==> src/rtl/multicycle_control.sv <==
// Multi-cycle control FSM: fetch/decode/exec/mem/wb sequencing for the CPU.
// In: clk, reset_n, mem_ready, instr_op/funct, alu_zero. Out: datapath controls.
module multicycle_control (
  input  logic       clk,
  input  logic       reset_n,
  input  logic       mem_ready,
  input  logic [5:0] instr_op,
  input  logic [5:0] instr_funct,
  input  logic       alu_zero,
  output logic       pc_we,
  output logic [1:0] pc_src,
  output logic       ir_we,
  output logic       mem_re,
  output logic       mem_we,
  output logic       mem_addr_sel,
  output logic       ext_sel,
  output logic       alu_src_b,
  output logic [2:0] alu_op,
  output logic       reg_we,
  output logic [1:0] reg_dst,
  output logic [1:0] wb_sel,
  output logic       instr_done,
  output logic       illegal,
  output logic [2:0] state
);

  localparam logic [2:0] S_FETCH  = 3'd0;
  localparam logic [2:0] S_DECODE = 3'd1;
  localparam logic [2:0] S_EXEC   = 3'd2;
  localparam logic [2:0] S_MEM    = 3'd3;
  localparam logic [2:0] S_WB     = 3'd4;
  localparam logic [2:0] S_HALT   = 3'd7;

  localparam logic [5:0] OP_R    = 6'h00;
  localparam logic [5:0] OP_J    = 6'h02;
  localparam logic [5:0] OP_JAL  = 6'h03;
  localparam logic [5:0] OP_BNE  = 6'h05;
  localparam logic [5:0] OP_ADDI = 6'h08;
  localparam logic [5:0] OP_XORI = 6'h0E;
  localparam logic [5:0] OP_LW   = 6'h23;
  localparam logic [5:0] OP_SW   = 6'h2B;

  localparam logic [5:0] FN_JR  = 6'h08;
  localparam logic [5:0] FN_ADD = 6'h20;
  localparam logic [5:0] FN_SUB = 6'h22;
  localparam logic [5:0] FN_SLT = 6'h2A;

  logic [2:0] state_q, state_d;
  logic [5:0] op_q, funct_q;

  logic st_fetch, st_decode, st_exec;
  logic st_mem, st_wb, st_halt;

  assign st_fetch  = (state_q == S_FETCH);
  assign st_decode = (state_q == S_DECODE);
  assign st_exec   = (state_q == S_EXEC);
  assign st_mem    = (state_q == S_MEM);
  assign st_wb     = (state_q == S_WB);
  assign st_halt   = (state_q == S_HALT);

  logic is_r, i_jr, i_add, i_sub, i_slt;
  logic i_j, i_jal, i_bne, i_addi;
  logic i_xori, i_lw, i_sw;
  logic legal, alu_wb;

  assign is_r   = (op_q == OP_R);
  assign i_jr   = is_r && (funct_q == FN_JR);
  assign i_add  = is_r && (funct_q == FN_ADD);
  assign i_sub  = is_r && (funct_q == FN_SUB);
  assign i_slt  = is_r && (funct_q == FN_SLT);
  assign i_j    = (op_q == OP_J);
  assign i_jal  = (op_q == OP_JAL);
  assign i_bne  = (op_q == OP_BNE);
  assign i_addi = (op_q == OP_ADDI);
  assign i_xori = (op_q == OP_XORI);
  assign i_lw   = (op_q == OP_LW);
  assign i_sw   = (op_q == OP_SW);

  assign legal  = i_jr | i_add | i_sub | i_slt
                | i_j | i_jal | i_bne | i_addi
                | i_xori | i_lw | i_sw;
  assign alu_wb = i_add | i_sub | i_slt
                | i_addi | i_xori;

  // ALU/extender setting per instruction, shared by
  // EXEC and WB so the result is stable at writeback.
  logic [2:0] aop_i;
  logic       srcb_i, ext_i;

  always_comb begin
    aop_i = 3'b000;
    if (i_sub || i_bne) aop_i = 3'b001;
    else if (i_xori)    aop_i = 3'b010;
    else if (i_slt)     aop_i = 3'b011;
  end

  assign srcb_i = i_addi | i_xori | i_lw | i_sw;
  assign ext_i  = ~i_xori;

  always_comb begin
    state_d = state_q;
    case (state_q)
      S_FETCH:  if (mem_ready) state_d = S_DECODE;
      S_DECODE: begin
        if (i_j || i_jal) state_d = S_FETCH;
        else if (!legal)  state_d = S_HALT;
        else              state_d = S_EXEC;
      end
      S_EXEC: begin
        if (alu_wb)            state_d = S_WB;
        else if (i_lw || i_sw) state_d = S_MEM;
        else                   state_d = S_FETCH;
      end
      S_MEM: begin
        if (mem_ready)
          state_d = i_lw ? S_WB : S_FETCH;
      end
      S_WB:    state_d = S_FETCH;
      S_HALT:  state_d = S_HALT;
      default: state_d = S_FETCH;
    endcase
  end

  always_ff @(posedge clk or negedge reset_n) begin
    if (!reset_n) begin
      state_q <= S_FETCH;
      op_q    <= '0;
      funct_q <= '0;
    end else begin
      state_q <= state_d;
      if (st_fetch && mem_ready) begin
        op_q    <= instr_op;
        funct_q <= instr_funct;
      end
    end
  end

  always_comb begin
    pc_we        = 1'b0;
    pc_src       = 2'b00;
    ir_we        = 1'b0;
    mem_re       = 1'b0;
    mem_we       = 1'b0;
    mem_addr_sel = 1'b0;
    ext_sel      = 1'b0;
    alu_src_b    = 1'b0;
    alu_op       = 3'b000;
    reg_we       = 1'b0;
    reg_dst      = 2'b00;
    wb_sel       = 2'b00;
    instr_done   = 1'b0;
    illegal      = 1'b0;
    unique case (1'b1)
      st_fetch: begin
        mem_re = 1'b1;
        ir_we  = mem_ready;
        pc_we  = mem_ready;
      end
      st_decode: begin
        if (i_j || i_jal) begin
          pc_we      = 1'b1;
          pc_src     = 2'b10;
          instr_done = 1'b1;
        end
        if (i_jal) begin
          reg_we  = 1'b1;
          reg_dst = 2'b10;
          wb_sel  = 2'b10;
        end
      end
      st_exec: begin
        ext_sel   = ext_i;
        alu_op    = aop_i;
        alu_src_b = srcb_i;
        if (i_bne) begin
          pc_src     = 2'b01;
          pc_we      = ~alu_zero;
          instr_done = 1'b1;
        end
        if (i_jr) begin
          pc_src     = 2'b11;
          pc_we      = 1'b1;
          instr_done = 1'b1;
        end
      end
      st_mem: begin
        mem_addr_sel = 1'b1;
        alu_src_b    = 1'b1;
        ext_sel      = 1'b1;
        mem_re       = i_lw;
        mem_we       = i_sw;
        instr_done   = i_sw & mem_ready;
      end
      st_wb: begin
        ext_sel    = ext_i;
        alu_op     = aop_i;
        alu_src_b  = srcb_i;
        reg_we     = 1'b1;
        instr_done = 1'b1;
        reg_dst    = is_r ? 2'b01 : 2'b00;
        wb_sel     = i_lw ? 2'b01 : 2'b00;
      end
      st_halt: illegal = 1'b1;
      default: ;
    endcase
    // Reset must silence every enable immediately,
    // not just from the next clock edge.
    if (!reset_n) begin
      pc_we      = 1'b0;
      ir_we      = 1'b0;
      mem_re     = 1'b0;
      mem_we     = 1'b0;
      reg_we     = 1'b0;
      instr_done = 1'b0;
      illegal    = 1'b0;
    end
  end

  assign state = state_q;

endmodule
==> config.mk <==
export PLATFORM = ihp-sg13g2
export DESIGN_NAME = multicycle_control
export DESIGN_NICKNAME = d
export VERILOG_FILES = /design/src/rtl/multicycle_control.sv
export SDC_FILE = /design/constraint.sdc
export NUM_CORES = 1
export LEC_CHECK = 0
export BUFFER_PORTS_ARGS = -buffer_cell sg13g2_buf_2
export CORE_AREA = 18 18 81 84
export DETAILED_ROUTE_END_ITERATION = 8
export DIE_AREA = 0 0 99 102
export MAX_ROUTING_LAYER = Metal4
export PLACE_DENSITY_LB_ADDON = 0.15
export SLEW_MARGIN = 30
export SYNTH_ARGS = -nofsm -noshare
export SYNTH_HDL_FRONTEND = slang
export SYNTH_SLANG_ARGS = --single-unit
export TNS_END_PERCENT = 5
==> constraint.sdc <==
create_clock -name clk -period 1.4 [get_ports clk]
set_input_delay 0.21 -clock clk [delete_from_list [all_inputs] [get_ports clk]]
set_output_delay 0.21 -clock clk [all_outputs]
set_load 0.03 [all_outputs]
==> ihp-sg13g2_excerpts/config.mk <==
# From ihp-sg13g2/config.mk (excerpt)
# The design's config.mk overrides what is set with ?=.
export DONT_USE_CELLS += \
sg13g2_lgcp_1 \
sg13g2_sighold \
sg13g2_slgcp_1 \
sg13g2_dfrbp_2
export CORE_MARGIN ?= 17.5
export PLACE_DENSITY ?= 0.65
export MIN_ROUTING_LAYER    ?= Metal2
export MAX_ROUTING_LAYER    ?= Metal5
==> ihp-sg13g2_excerpts/tech.lef <==
# From ihp-sg13g2/lef/sg13g2_tech.lef (excerpt)
LAYER Metal1
  TYPE ROUTING ;
  DIRECTION HORIZONTAL ;
  PITCH 0.42 ;
  WIDTH 0.16 ;
END Metal1
LAYER Metal2
  TYPE ROUTING ;
  DIRECTION VERTICAL ;
  PITCH 0.48 ;
  WIDTH 0.20 ;
END Metal2
LAYER Metal3
  TYPE ROUTING ;
  DIRECTION HORIZONTAL ;
  PITCH 0.42 ;
  WIDTH 0.20 ;
END Metal3
LAYER Metal4
  TYPE ROUTING ;
  DIRECTION VERTICAL ;
  PITCH 0.48 ;
  WIDTH 0.20 ;
END Metal4
LAYER Metal5
  TYPE ROUTING ;
  DIRECTION HORIZONTAL ;
  PITCH 0.42 ;
  WIDTH 0.20 ;
END Metal5
# From ihp-sg13g2/lef/sg13g2_stdcell.lef (excerpt)
SITE CoreSite
  CLASS CORE ;
  SIZE 0.48 BY 3.78 ;
END CoreSite
==> ihp-sg13g2_excerpts/setRC.tcl <==
# From ihp-sg13g2/setRC.tcl (excerpt)
# kohm/um and pF/um, for estimates until the routed wires are extracted.
set_layer_rc -layer Metal2 -resistance 2.53519E-03 -capacitance 1.69121E-04
set_layer_rc -layer Metal3 -resistance 1.54329E-03 -capacitance 1.82832E-04
set_layer_rc -layer Metal4 -resistance 6.31424E-04 -capacitance 1.66454E-04
set_layer_rc -layer Metal5 -resistance 6.84051E-04 -capacitance 8.57431E-05
set_wire_rc -signal -resistance 2.07259E-03 -capacitance 1.73072E-04
set_wire_rc -clock -resistance 2.48603E-03 -capacitance 1.44812E-04
==> ihp-sg13g2_excerpts/cells.lib <==
/* An excerpt, not the whole library; the values are those that the flow read. It holds, for a
   selection of cell families, the type with the most instances after synthesis of the first run. It
   also covers part of the worst setup path after layout of the first run. Delay tables are given
   for some arcs of that path. Everything else is left out. */
/* ihp-sg13g2/lib/sg13g2_stdcell_typ_1p20V_25C.lib */
library (sg13g2_stdcell_typ_1p20V_25C) {
  delay_model : table_lookup;
  capacitive_load_unit (1,pf);
  leakage_power_unit : "1pW";
  time_unit : "1ns";
  voltage_unit : "1V";
  nom_temperature : 25;
  nom_voltage : 1.2;
  operating_conditions (sg13g2_stdcell_typ_1p20V_25C) {
    process : 1;
    temperature : 25;
    voltage : 1.2;
  }
  lu_table_template (TIMING_DELAY_7x7ds1) {
    variable_1 : input_net_transition;
    variable_2 : total_output_net_capacitance;
  }
  cell (sg13g2_buf_2) {
    area : 9.072;
    pin (X) {
      direction : "output";
      function : "A";
      timing () {
        related_pin : "A";
        timing_sense : positive_unate;
        timing_type : combinational;
        cell_rise (TIMING_DELAY_7x7ds1) {
          index_1 ("0.0186, 0.0966, 0.174, 0.3294, 0.6408, 1.263, 2.5074");
          index_2 ("0.001, 0.0468, 0.078, 0.1296, 0.216, 0.36, 0.6");
          values ( \
            "0.0560683, 0.126202, 0.169967, 0.241918, 0.362315, 0.562233, 0.895548", \
            "0.0935084, 0.164723, 0.20844, 0.280341, 0.400506, 0.601202, 0.934418", \
            "0.117733, 0.190429, 0.234213, 0.306203, 0.42641, 0.626761, 0.960431", \
            "0.152792, 0.229717, 0.272788, 0.344359, 0.46425, 0.664215, 0.997503", \
            "0.200937, 0.287749, 0.330368, 0.401223, 0.520785, 0.719891, 1.05289", \
            "0.26609, 0.368462, 0.411913, 0.48229, 0.601108, 0.800279, 1.13212", \
            "0.354724, 0.48041, 0.528316, 0.600564, 0.719995, 0.917843, 1.24889" \
          );
        }
      }
    }
    pin (A) {
      direction : "input";
      capacitance : 0.00261926;
    }
  }
  cell (sg13g2_dfrbpq_1) {
    area : 48.9888;
    cell_leakage_power : 510.516;
    pin (Q) {
      direction : "output";
      function : "IQ";
    }
    pin (CLK) {
      direction : "input";
      capacitance : 0.00276968;
    }
    pin (D) {
      direction : "input";
      capacitance : 0.00141962;
    }
    pin (RESET_B) {
      direction : "input";
      capacitance : 0.00508666;
    }
    ff (IQ,IQN) {
      clear : "RESET_B'";
      clocked_on : "CLK";
      next_state : "D";
    }
  }
  cell (sg13g2_inv_1) {
    area : 5.4432;
    cell_leakage_power : 63.0032;
    pin (Y) {
      direction : "output";
      function : "!(A)";
    }
    pin (A) {
      direction : "input";
      capacitance : 0.00286745;
    }
  }
  cell (sg13g2_mux2_1) {
    area : 18.144;
    cell_leakage_power : 246.339;
    pin (X) {
      direction : "output";
      function : "(!S*A0)+(S*A1)";
    }
    pin (A0) {
      direction : "input";
      capacitance : 0.00278055;
    }
    pin (A1) {
      direction : "input";
      capacitance : 0.00288461;
    }
    pin (S) {
      direction : "input";
      capacitance : 0.00505031;
    }
  }
  cell (sg13g2_nor2_1) {
    area : 7.2576;
    cell_leakage_power : 82.9235;
    pin (Y) {
      direction : "output";
      function : "!(A+B)";
    }
    pin (A) {
      direction : "input";
      capacitance : 0.00304068;
    }
    pin (B) {
      direction : "input";
      capacitance : 0.00291906;
    }
  }
  cell (sg13g2_nor3_2) {
    area : 16.3296;
    pin (Y) {
      direction : "output";
      function : "!(A+B+C)";
      timing () {
        related_pin : "A";
        timing_sense : negative_unate;
        timing_type : combinational;
        cell_rise (TIMING_DELAY_7x7ds1) {
          index_1 ("0.0186, 0.0966, 0.174, 0.3294, 0.6408, 1.263, 2.5074");
          index_2 ("0.001, 0.0468, 0.078, 0.1296, 0.216, 0.36, 0.6");
          values ( \
            "0.0698204, 0.274513, 0.411829, 0.638429, 1.01783, 1.65016, 2.70379", \
            "0.0948904, 0.301871, 0.439684, 0.66699, 1.04692, 1.67923, 2.73304", \
            "0.109775, 0.323608, 0.461461, 0.688967, 1.06903, 1.70201, 2.75691", \
            "0.128533, 0.362803, 0.502901, 0.731004, 1.11134, 1.74478, 2.79978", \
            "0.149125, 0.428172, 0.57874, 0.814054, 1.19694, 1.83053, 2.88534", \
            "0.168562, 0.527175, 0.698296, 0.957682, 1.35908, 2.00138, 3.05584", \
            "0.199321, 0.666973, 0.881741, 1.18385, 1.63132, 2.31513, 3.39595" \
          );
        }
      }
    }
    pin (A) {
      direction : "input";
      capacitance : 0.00575969;
    }
    pin (B) {
      direction : "input";
      capacitance : 0.0057518;
    }
    pin (C) {
      direction : "input";
      capacitance : 0.00557185;
    }
  }
}
== Cells and area after synthesis of the first run, for the excerpt's cell types ==
Instances and area
  dfrbpq_1: number 15, area of all instances 734.8 um^2
  nor2_1: number 15, area of all instances 108.9 um^2
  mux2_1: number 12, area of all instances 217.7 um^2
  inv_1: number 9, area of all instances 49.0 um^2
  nor3_2: number 4, area of all instances 65.3 um^2
  types not in the excerpt (27): number 71, area of all instances 756.5 um^2
  total: number 126, area of all instances 1932.2 um^2

== Cell delays on the worst setup path of the routed design of the first run ==
Extracted parasitics: loads include the wires, and delays are computed at the effective capacitance, not at the whole load.
Launch
  path kind: register to output
  launch clock arrival: 0.1695 ns
Arc by arc
  dfrbpq_2: pins CLK->Q, edges rise->fall, input wire delay 0.0000 ns, slew at the input 0.0488 ns, fanout 4, load 0.0185 pF, cell delay 0.2051 ns
  nor3_2: pins A->Y, edges fall->rise, input wire delay 0.0001 ns, slew at the input 0.0411 ns, fanout 3, load 0.0169 pF, cell delay 0.1481 ns
  buf_1: pins A->X, edges rise->rise, input wire delay 0.0002 ns, slew at the input 0.1367 ns, fanout 1, load 0.0043 pF, cell delay 0.1037 ns
  buf_1: pins A->X, edges rise->rise, input wire delay 0.0000 ns, slew at the input 0.0317 ns, fanout 1, load 0.0033 pF, cell delay 0.0620 ns
  buf_2: pins A->X, edges rise->rise, input wire delay 0.0000 ns, slew at the input 0.0238 ns, fanout 2, load 0.0088 pF, cell delay 0.0706 ns
  a22oi_1: pins A2->Y, edges rise->fall, input wire delay 0.0000 ns, slew at the input 0.0294 ns, fanout 2, load 0.0093 pF, cell delay 0.0882 ns
  or2_1: pins B->X, edges fall->fall, input wire delay 0.0001 ns, slew at the input 0.0840 ns, fanout 2, load 0.0158 pF, cell delay 0.1561 ns
  a21oi_2: pins A1->Y, edges fall->rise, input wire delay 0.0001 ns, slew at the input 0.0656 ns, fanout 1, load 0.0099 pF, cell delay 0.0848 ns
  buf_8: pins A->X, edges rise->rise, input wire delay 0.0001 ns, slew at the input 0.0708 ns, fanout 1, load 0.0326 pF, cell delay 0.0935 ns
At the end point
  data arrival time: 1.1828 ns
  data required time: 1.1900 ns
  slack: 0.0072 ns

==> impl_metrics.ini, run 1 <==
[cts]
root_buffer = buf_2
cts_buffer_depth = 2
insertion_delay_ns = 0.17
cts_tree = done
cts_hold_buf = 0
cts-htree-levels = 2
cts_made_buffers = 5
clk_pin_slew_ns = 0.05
cts.sinks = 15

[synthesis]
synthSimpleGateAreaFrac_pct = 30.89
synth.distinct_cells = 32
synth_comb_area_leader = simple AND/OR/NAND/NOR gates
syn_avg_cell_area_um2 = 15.34
synth_xor_area_share_pct = 0.7512
synthCells = 126
synthMuxAreaShare_pct = 11.27
yosys_register_bits = 15
synth-seq-area-share_pct = 38.03
synth-compound-area-share_pct = 11.92
syn-num-nets = 142
syn-cell-area_um2 = 1932
yosys_warnings = 1

[setup_path]
worstPathCellList = nor3_2, buf_1, buf_1, buf_2, a22oi_1, or2_1, a21oi_2, buf_8
cp.required_ns = 1.19
end_kind = output pin
cp-startpoint = op_q[4]
slowest_delay_ns = 0.21
worst_ep_arrival_time_ns = 1.18
worstSetupPathType = flip-flop to output pin
crit_top_cell = buf_1
path_buf_inv = 4
worst_path_max_delay_cell = dfrbpq_2
crit_cells = 8
crit_path_end = instr_done
rr_startpoint = state[1]
path_max_fanout = 4
worstSetupStartpointType = flip-flop
r2r_slack_ns = 0.24
worstRegToRegCells = 5
cpLargestDelayFamily = buffers and inverters
r2r-end = op_q[1]

[run_status]
run_status = finished, final reports clean

[finish]
layoutNonFillerInstCount = 179
layout-drive-gt1-share_pct = 37.99
layout_commonest_cell = buf_2
nets = 196
syn_to_final_growth_pct = 25.16
design_area_um2 = 2419
diodes = 0
final_cell_mix = buf_2 (43), nor2_1 (14), buf_1 (13)

[timing]
post-route-min-period_ns = 1.393
final_max_slew_viol_count = 0
setup_violations = 0
drv_fanout = 0
setup_tns_ns = 0
rsz0062_at_grt = yes
period_share_pct = 99.49
clock_skew_ns = 0.004191
timing.fmax_mhz = 718.0
fin_ws_ns = 0.007157
relSlewSlack_pct = 91.07
tightest_slew_ns = 0.2239
hold_violations = 0

[floorplanning]
n_tap_cell = 0
rows = 17
core_um2 = 4010
die_y_um = 102
start_util_pct = 48.19
dieArea_um2 = 10100
die_x_um = 99
ios = 38

[placed_design]
gp_congestion = 0.5827
post_dp_cell_area_um2 = 2243
dp_cells = 165
pre_cts_slack_ns = 0.1074
numPortBuffers = 36
dp_hpwl_mm = 3.584

[route]
wl_metal4_um = 115
drt-metal2-wl_mm = 2.408
drcViolationCount = 0
finalWirelength_mm = 4.460
vias = 1101
first_pass_iters = 4
wl_per_cell_um = 24.92
wl_metal3_mm = 1.936
viasPerCell = 6.151
drt_iter0_drc = 110
antenna_left = 0

[pwr]
power.density_nw_per_um2 = 313.1
p_seq_share_pct = 74.7
comb_power_share_pct = 3.8
peakVddDrop_uv = 4145
switching_share_pct = 14.05
p_switching_uw = 106.4
leakage_uw = 0.1107
power.internal_uw = 650.8
pwr-share-clk_pct = 21.6

[min_path]
holdCritPathClass = input port to flip-flop
min-delay-start = instr_op[2]

[global_routing]
grt_remaining_overflow = 0
grt_usage_pct = 8.524
antenna_found_initial = 0
grt_max_degree = 9
grt_pass1_wl_mm = 6.832
first_global_vias = 1139

[run]
drv_cap = 0
==> registers in the layout, summed over array words and instances (netlist names) <==
| signal | flops |
|---|---|
| funct_q | 6 |
| op_q | 6 |
| state | 3 |
==> power groups by stage <==
stage	combinational [uW]	clock (uW)	sequential [uW]
floorplan	5.57	0	573
global placement	27.6	0	572
detailed placement	28.3	0	572
CTS	28.4	164	565
global route	31.1	184	564
finish	28.6	163	565
==> Yosys cell counts <==
cell type  number  share of area (%)
nor4_2          1                1.1
o21ai_1         8                3.8
nand4_1         3                1.7
or2_1           1               0.47
nand2b_1        7                3.3
buf_1           2               0.75
and3_1          5                3.3
nand3b_1        1               0.66
a21oi_1         6                2.8
a21o_1          1               0.66
nor3_1          2               0.94
dfrbpq_1       15                 38
nand2_1         5                1.9
a21oi_2         1               0.75
nor3_2          4                3.4
buf_8           1                1.2
nor2b_1         3                1.4
nand2b_2        1               0.75
a221oi_1        3                2.3
a22oi_1         3                1.7
nor2_1         15                5.6
and2_1          2               0.94
nand3_1         6                2.8
inv_1           9                2.5
and4_2          1               0.85
buf_4           3                2.3
nand2_2         1               0.56
nor2_2          1               0.56
and3_2          1               0.66
tielo           1               0.38
mux2_1         12                 11
xnor2_1         1               0.75
==> per-stage QoR <==
stage / total power [uW] / util [%] / hold slack [ns]
CTS: 756.9 / 58.05 / 0.2281
floorplan: 578.2 / - / 0.2991
global route: 779.2 / 60.32 / 0.2107
detailed placement: 600.5 / 55.93 / 0.3129
global placement: 599.8 / 55.93 / 0.3091
finish: 757.3 / 60.32 / 0.2296
==> layout make-up <==
cell class              instances  area (um2)
clock buffers                   5       45.36
clock inverters                 1       5.443
fillers                       237        1591
inverters                       9       52.62
multi-input cells              95        1074
flip-flops and latches         15       747.5
tie cells                       1       7.258
repair buffers                 53       486.3
==> timing repair <==
item                                    in CTS  in global routing
endpoints found under the setup margin       5                 10
pin swaps                                    4                  6
setup buffers                                4                  4
endpoints found under the hold margin        0                  0
gates resized for setup                      3                 17
cloned                                       0                  0
==> worst reg2reg max path: stages (launching register included) <==
cell and delay, ns:
dfrbpq_1 0.24, buf_1 0.12, nor3_2 0.13, nand2_2 0.16, buf_1 0.21, mux2_1 0.18
==> metal layers <==
layer	GRT usage [%]	vias to the layer above	share of wire [%]
Metal1	-	555	-
Metal5	-	-	0
Metal2	15.84	513	54
Metal4	0.4231	0	2.6
Metal3	9.142	33	43
==> cell families after synthesis <==
group | after synthesis
AND/OR/NAND/NOR | 60
AO/OA/AOI/OAI | 22
flip-flops | 15
buffers and inverters | 15
multiplexers | 12
XOR/XNOR | 1
other | 1
==> how the worst min path moves through the flow <==
stage                  to  slack (ns)  depth (start not counted)
2_1_floorplan  funct_q[0]        0.30                          1
3_3_place_gp   funct_q[0]        0.31                          1
3_5_place_dp   funct_q[0]        0.31                          1
4_1_cts           op_q[3]        0.23                          2
5_1_grt           op_q[0]        0.21                          2
6_report          op_q[2]        0.23                          2
No activity file was read; power rests on OpenSTA's default activity.
==> run 2, diff against run 1 <==
==> constraint.sdc (replaced) <==
create_clock -name clk -period 1.8 [get_ports clk]
set_input_delay 0.27 -clock clk [delete_from_list [all_inputs] [get_ports clk]]
set_output_delay 0.27 -clock clk [all_outputs]
set_load 0.03 [all_outputs]
==> run 2 against run 1 <==
First-iteration DRC count fell by 23%. Worst setup slack improved by 0.24 ns. Sequential share of layout area rose by 1.3 points. Critical endpoint is now alu_op[1]. Combinational power fell by 22%. Clock skew rose by 0.0019 ns. Die area did not move. Core utilization fell by 3.5 points.
==> impl_metrics.ini, run 2 (synthesis gave the netlist of run 1 again) <==
[route]
first_pass_iters = 4
drcViolationCount = 0
wl_per_cell_um = 25.97
antenna_left = 0
viasPerCell = 6.308
finalWirelength_mm = 4.389
vias = 1066
drt_iter0_drc = 85

[setup_path]
path_max_fanout = 6
r2r_slack_ns = 0.64
worstRegToRegCells = 5
cp-startpoint = op_q[1]
end_kind = output pin
rr_startpoint = state[1]
cp.required_ns = 1.53
worstSetupStartpointType = flip-flop
r2r-end = op_q[0]
worstSetupPathType = flip-flop to output pin
worst_ep_arrival_time_ns = 1.29

[global_routing]
first_global_vias = 1138
grt_remaining_overflow = 0
grt_max_degree = 9
grt_usage_pct = 8.711
grt_pass1_wl_mm = 6.991
antenna_found_initial = 0

[finish]
syn_to_final_growth_pct = 17.93
layout_commonest_cell = buf_2
final_cell_mix = buf_2 (41), nor2_1 (15), dfrbpq_1 (15)
diodes = 0
layout-drive-gt1-share_pct = 30.77
nets = 186

[floorplanning]
ios = 38
n_tap_cell = 0
die_x_um = 99
start_util_pct = 48.19
dieArea_um2 = 10100
rows = 17
core_um2 = 4010
die_y_um = 102

[pwr]
power.internal_uw = 505.3
p_switching_uw = 83.95
comb_power_share_pct = 3.8
power_uw = 589.4
p_seq_share_pct = 74.5
leakage_uw = 0.1167
switching_share_pct = 14.24
peakVddDrop_uv = 2243
power.density_nw_per_um2 = 258.6
pwr-share-clk_pct = 21.7

[timing]
whs_ns = 0.2777
setup_violations = 0
tightest_slew_ns = 0.2210
clock_skew_ns = 0.006079
timing.fmax_mhz = 642.3
rsz0062_at_grt = no
setup_tns_ns = 0
drv_fanout = 0
post-route-min-period_ns = 1.557
hold_violations = 0
relSlewSlack_pct = 91.19
period_share_pct = 86.50
final_max_slew_viol_count = 0
fin_ws_ns = 0.2430

[cts]
cts-htree-levels = 2
cts_hold_buf = 0
root_buffer = buf_2
ctsResizeCount = 0
cts_setup_buffers = 0
insertion_delay_ns = 0.18
cts_buffer_depth = 2
cts_made_buffers = 5
clk_pin_slew_ns = 0.05
cts_tree = done
cts.sinks = 15

[placed_design]
pre_cts_slack_ns = 0.4614
gp_congestion = 0.5827
dp_hpwl_mm = 3.642
numPortBuffers = 36

[min_path]
min_delay_path_depth = 2
min-delay-start = instr_op[4]
holdCritPathClass = input port to flip-flop
hold-path-endpoint = op_q[4]

[run]
drv_cap = 0

[run_status]
run_status = finished, final reports clean
[run 2: cell count changes in the layout (fill, tap and decap cells not counted), sizes merged]
cell	delta
buf	-10
[run 2: per-layer routing]
layer / global-route usage [%] / vias up / routed length (um)
Metal5: - / - / 0
Metal4: 0 / 0 / 82
Metal3: 9.550 / 22 / 2059
Metal2: 16.36 / 508 / 2247
Metal1: - / 536 / -
[run 2: layout make-up]
cell class / count / area, um2
clock buffers: 5 / 45.36
inverters: 9 / 48.99
flip-flops and latches: 15 / 734.8
clock inverters: 1 / 5.443
repair buffers: 43 / 377.4
tie cells: 1 / 7.258
multi-input cells: 95 / 1060
fillers: 247 / 1731
[run 2: how the worst max path moves through the flow]
stage / to / cells past startpoint
finish: alu_op[1] / 5
global route: alu_op[1] / 5
CTS: alu_op[1] / 5
detailed placement: alu_op[1] / 5
global placement: alu_op[1] / 5
floorplan: instr_done / 5
[run 2: stage by stage]
| step | util [%] | cells | area [um2] |
|---|---|---|---|
| after floorplan | - | 126 | 1932 |
| after CTS | 56.83 | 169 | 2279 |
| after detailed placement | 55.57 | 163 | 2228 |
| after global routing | 56.83 | 169 | 2279 |
| after global placement | 55.57 | 163 | 2228 |
| final | 56.83 | 169 | 2279 |
[run 2: power groups by stage]
stage / clock network, uW / registers (uW) / logic, uW
final: 128 / 439 / 22.3
after detailed placement: 0 / 445 / 22.3
after global routing: 143 / 438 / 24.3
after global placement: 0 / 445 / 21.8
after floorplan: 0 / 445 / 4.34
after CTS: 129 / 439 / 22.4
[run 2: critical path, cell delays in order, from the launching register on]
cell and delay (ns):
dfrbpq_1 0.25, nor3_2 0.17, and3_2 0.20, nand4_1 0.15
a221oi_1 0.18, buf_2 0.16
==> run 3, diff against run 2 <==
--- a/config.mk
+++ b/config.mk
@@ -10,7 +10,7 @@
 export DETAILED_ROUTE_END_ITERATION = 8
 export DIE_AREA = 0 0 99 102
 export MAX_ROUTING_LAYER = Metal4
-export PLACE_DENSITY_LB_ADDON = 0.15
+export PLACE_DENSITY_LB_ADDON = 0.08
 export SLEW_MARGIN = 30
 export SYNTH_ARGS = -nofsm -noshare
 export SYNTH_HDL_FRONTEND = slang
==> run 3 against run 2 <==
Count of clock-buffer cells in the layout unchanged. Via count down 0.84%. Fmax increased by 0.30%. Clock power is essentially flat.
==> impl_metrics.ini, run 3 (synthesis gave the netlist of run 1 again) <==
[finish]
layout_commonest_cell = buf_2
final_cell_mix = buf_2 (41), nor2_1 (15), dfrbpq_1 (15)
layoutNonFillerInstCount = 169
design_area_um2 = 2279
syn_to_final_growth_pct = 17.93
nets = 186
diodes = 0
layout-drive-gt1-share_pct = 30.77

[placed_design]
pre_cts_slack_ns = 0.4471
post_dp_cell_area_um2 = 2228
dp_hpwl_mm = 3.500
dp_cells = 163
numPortBuffers = 36
gp_congestion = 0.6203

[global_routing]
grt_remaining_overflow = 0
grt_pass1_wl_mm = 6.753
grt_max_degree = 9
first_global_vias = 1116
antenna_found_initial = 0
grt_usage_pct = 8.611

[pwr]
leakage_uw = 0.1155
p_seq_share_pct = 74.5
power.internal_uw = 505.4
comb_power_share_pct = 3.7
power.density_nw_per_um2 = 258.6
switching_share_pct = 14.23
p_switching_uw = 83.89
pwr-share-clk_pct = 21.8
peakVddDrop_uv = 4575

[setup_path]
slowest_delay_ns = 0.22
worst_ep_arrival_time_ns = 1.28
path_buf_inv = 2
cp.required_ns = 1.53
worstSetupStartpointType = flip-flop
path_max_fanout = 6
worst_path_max_delay_cell = dfrbpq_1
worstSetupPathType = flip-flop to output pin
end_kind = output pin
cpLargestDelayFamily = simple AND/OR/NAND/NOR gates
worstPathCellList = buf_1, nor3_2, and3_2, nand4_1, a221oi_1, buf_2

[floorplanning]
n_tap_cell = 0
die_y_um = 102
core_um2 = 4010
rows = 17
dieArea_um2 = 10100
ios = 38
die_x_um = 99
start_util_pct = 48.19

[cts]
cts.sinks = 15
clk_pin_slew_ns = 0.05
cts-htree-levels = 2
cts_hold_buf = 0
cts_setup_buffers = 0
cts_tree = done
ctsResizeCount = 0
insertion_delay_ns = 0.18
root_buffer = buf_2
cts_made_buffers = 5
cts_buffer_depth = 2

[route]
wl_metal4_um = 157
viasPerCell = 6.254
vias = 1057
finalWirelength_mm = 4.243
wl_metal3_mm = 2.010
first_pass_iters = 4
wl_per_cell_um = 25.11
drt-metal2-wl_mm = 2.075
drcViolationCount = 0
drt_iter0_drc = 55
antenna_left = 0

[timing]
setup_violations = 0
final_max_slew_viol_count = 0
fin_ws_ns = 0.2476
period_share_pct = 86.24
setup_tns_ns = 0
clock_skew_ns = 0.005920
relSlewSlack_pct = 91.40
timing.fmax_mhz = 644.2
rsz0062_at_grt = no
tightest_slew_ns = 0.2155
drv_fanout = 0
hold_violations = 0
post-route-min-period_ns = 1.552
whs_ns = 0.2751

[min_path]
holdCritPathClass = input port to flip-flop

[run_status]
run_status = finished, final reports clean

[run]
drv_cap = 0
==> run 3: final cells by class <==
type,instances,area (um2)
clock buffer,5,45.36
clock inverter,1,5.443
fill,246,1731
inverter,9,48.99
multi-input combinational,95,1060
sequential,15,734.8
tie,1,7.258
timing repair buffer,43,377.4
==> run 3: through the flow <==
| step | total power (uW) | util (%) |
|---|---|---|
| after global routing | 611.4 | 56.83 |
| final | 589.4 | 56.83 |
| after global placement | 466.4 | 55.57 |
| after detailed placement | 466.8 | 55.57 |
| after CTS | 593.0 | 56.83 |
| after floorplan | 449.7 | - |
==> run 3: worst register-to-register path, delay by kind of cell (launching register included) <==
family	cells	stage delay [ns]
flops	1	0.23
buf+inv	2	0.34
simple gates	2	0.30
mux	1	0.17
==> run 3: per-layer routing <==
layer / part of all wire (%) / up-vias / track usage, %
Metal1: - / 534 / -
Metal2: 49 / 493 / 15.47
Metal3: 47 / 30 / 9.996
Metal4: 3.7 / 0 / 0
Metal5: 0 / - / -
==> run 3: worst paths after layout <==
path / start / to / slack, ns / cells after the start
worst max register to register: state[1] / op_q[0] / 0.65 / 5
max in group asynchronous: reset_n / op_q[4] / 0.98 / 3
worst min-delay path: instr_funct[3] / funct_q[3] / 0.28 / 2
min in group asynchronous: reset_n / funct_q[3] / 0.53 / 2
worst min register to register: funct_q[0] / funct_q[0] / 0.33 / 1
worst max-delay path: op_q[2] / alu_op[1] / 0.25 / 6
==> run 3: power groups by stage <==
stage | registers [uW] | clock network [uW] | logic (uW)
floorplan | 445 | 0 | 4.34
global placement | 445 | 0 | 21.4
detailed placement | 445 | 0 | 21.8
CTS | 439 | 132 | 21.9
global route | 438 | 150 | 24.0
finish | 439 | 129 | 21.9
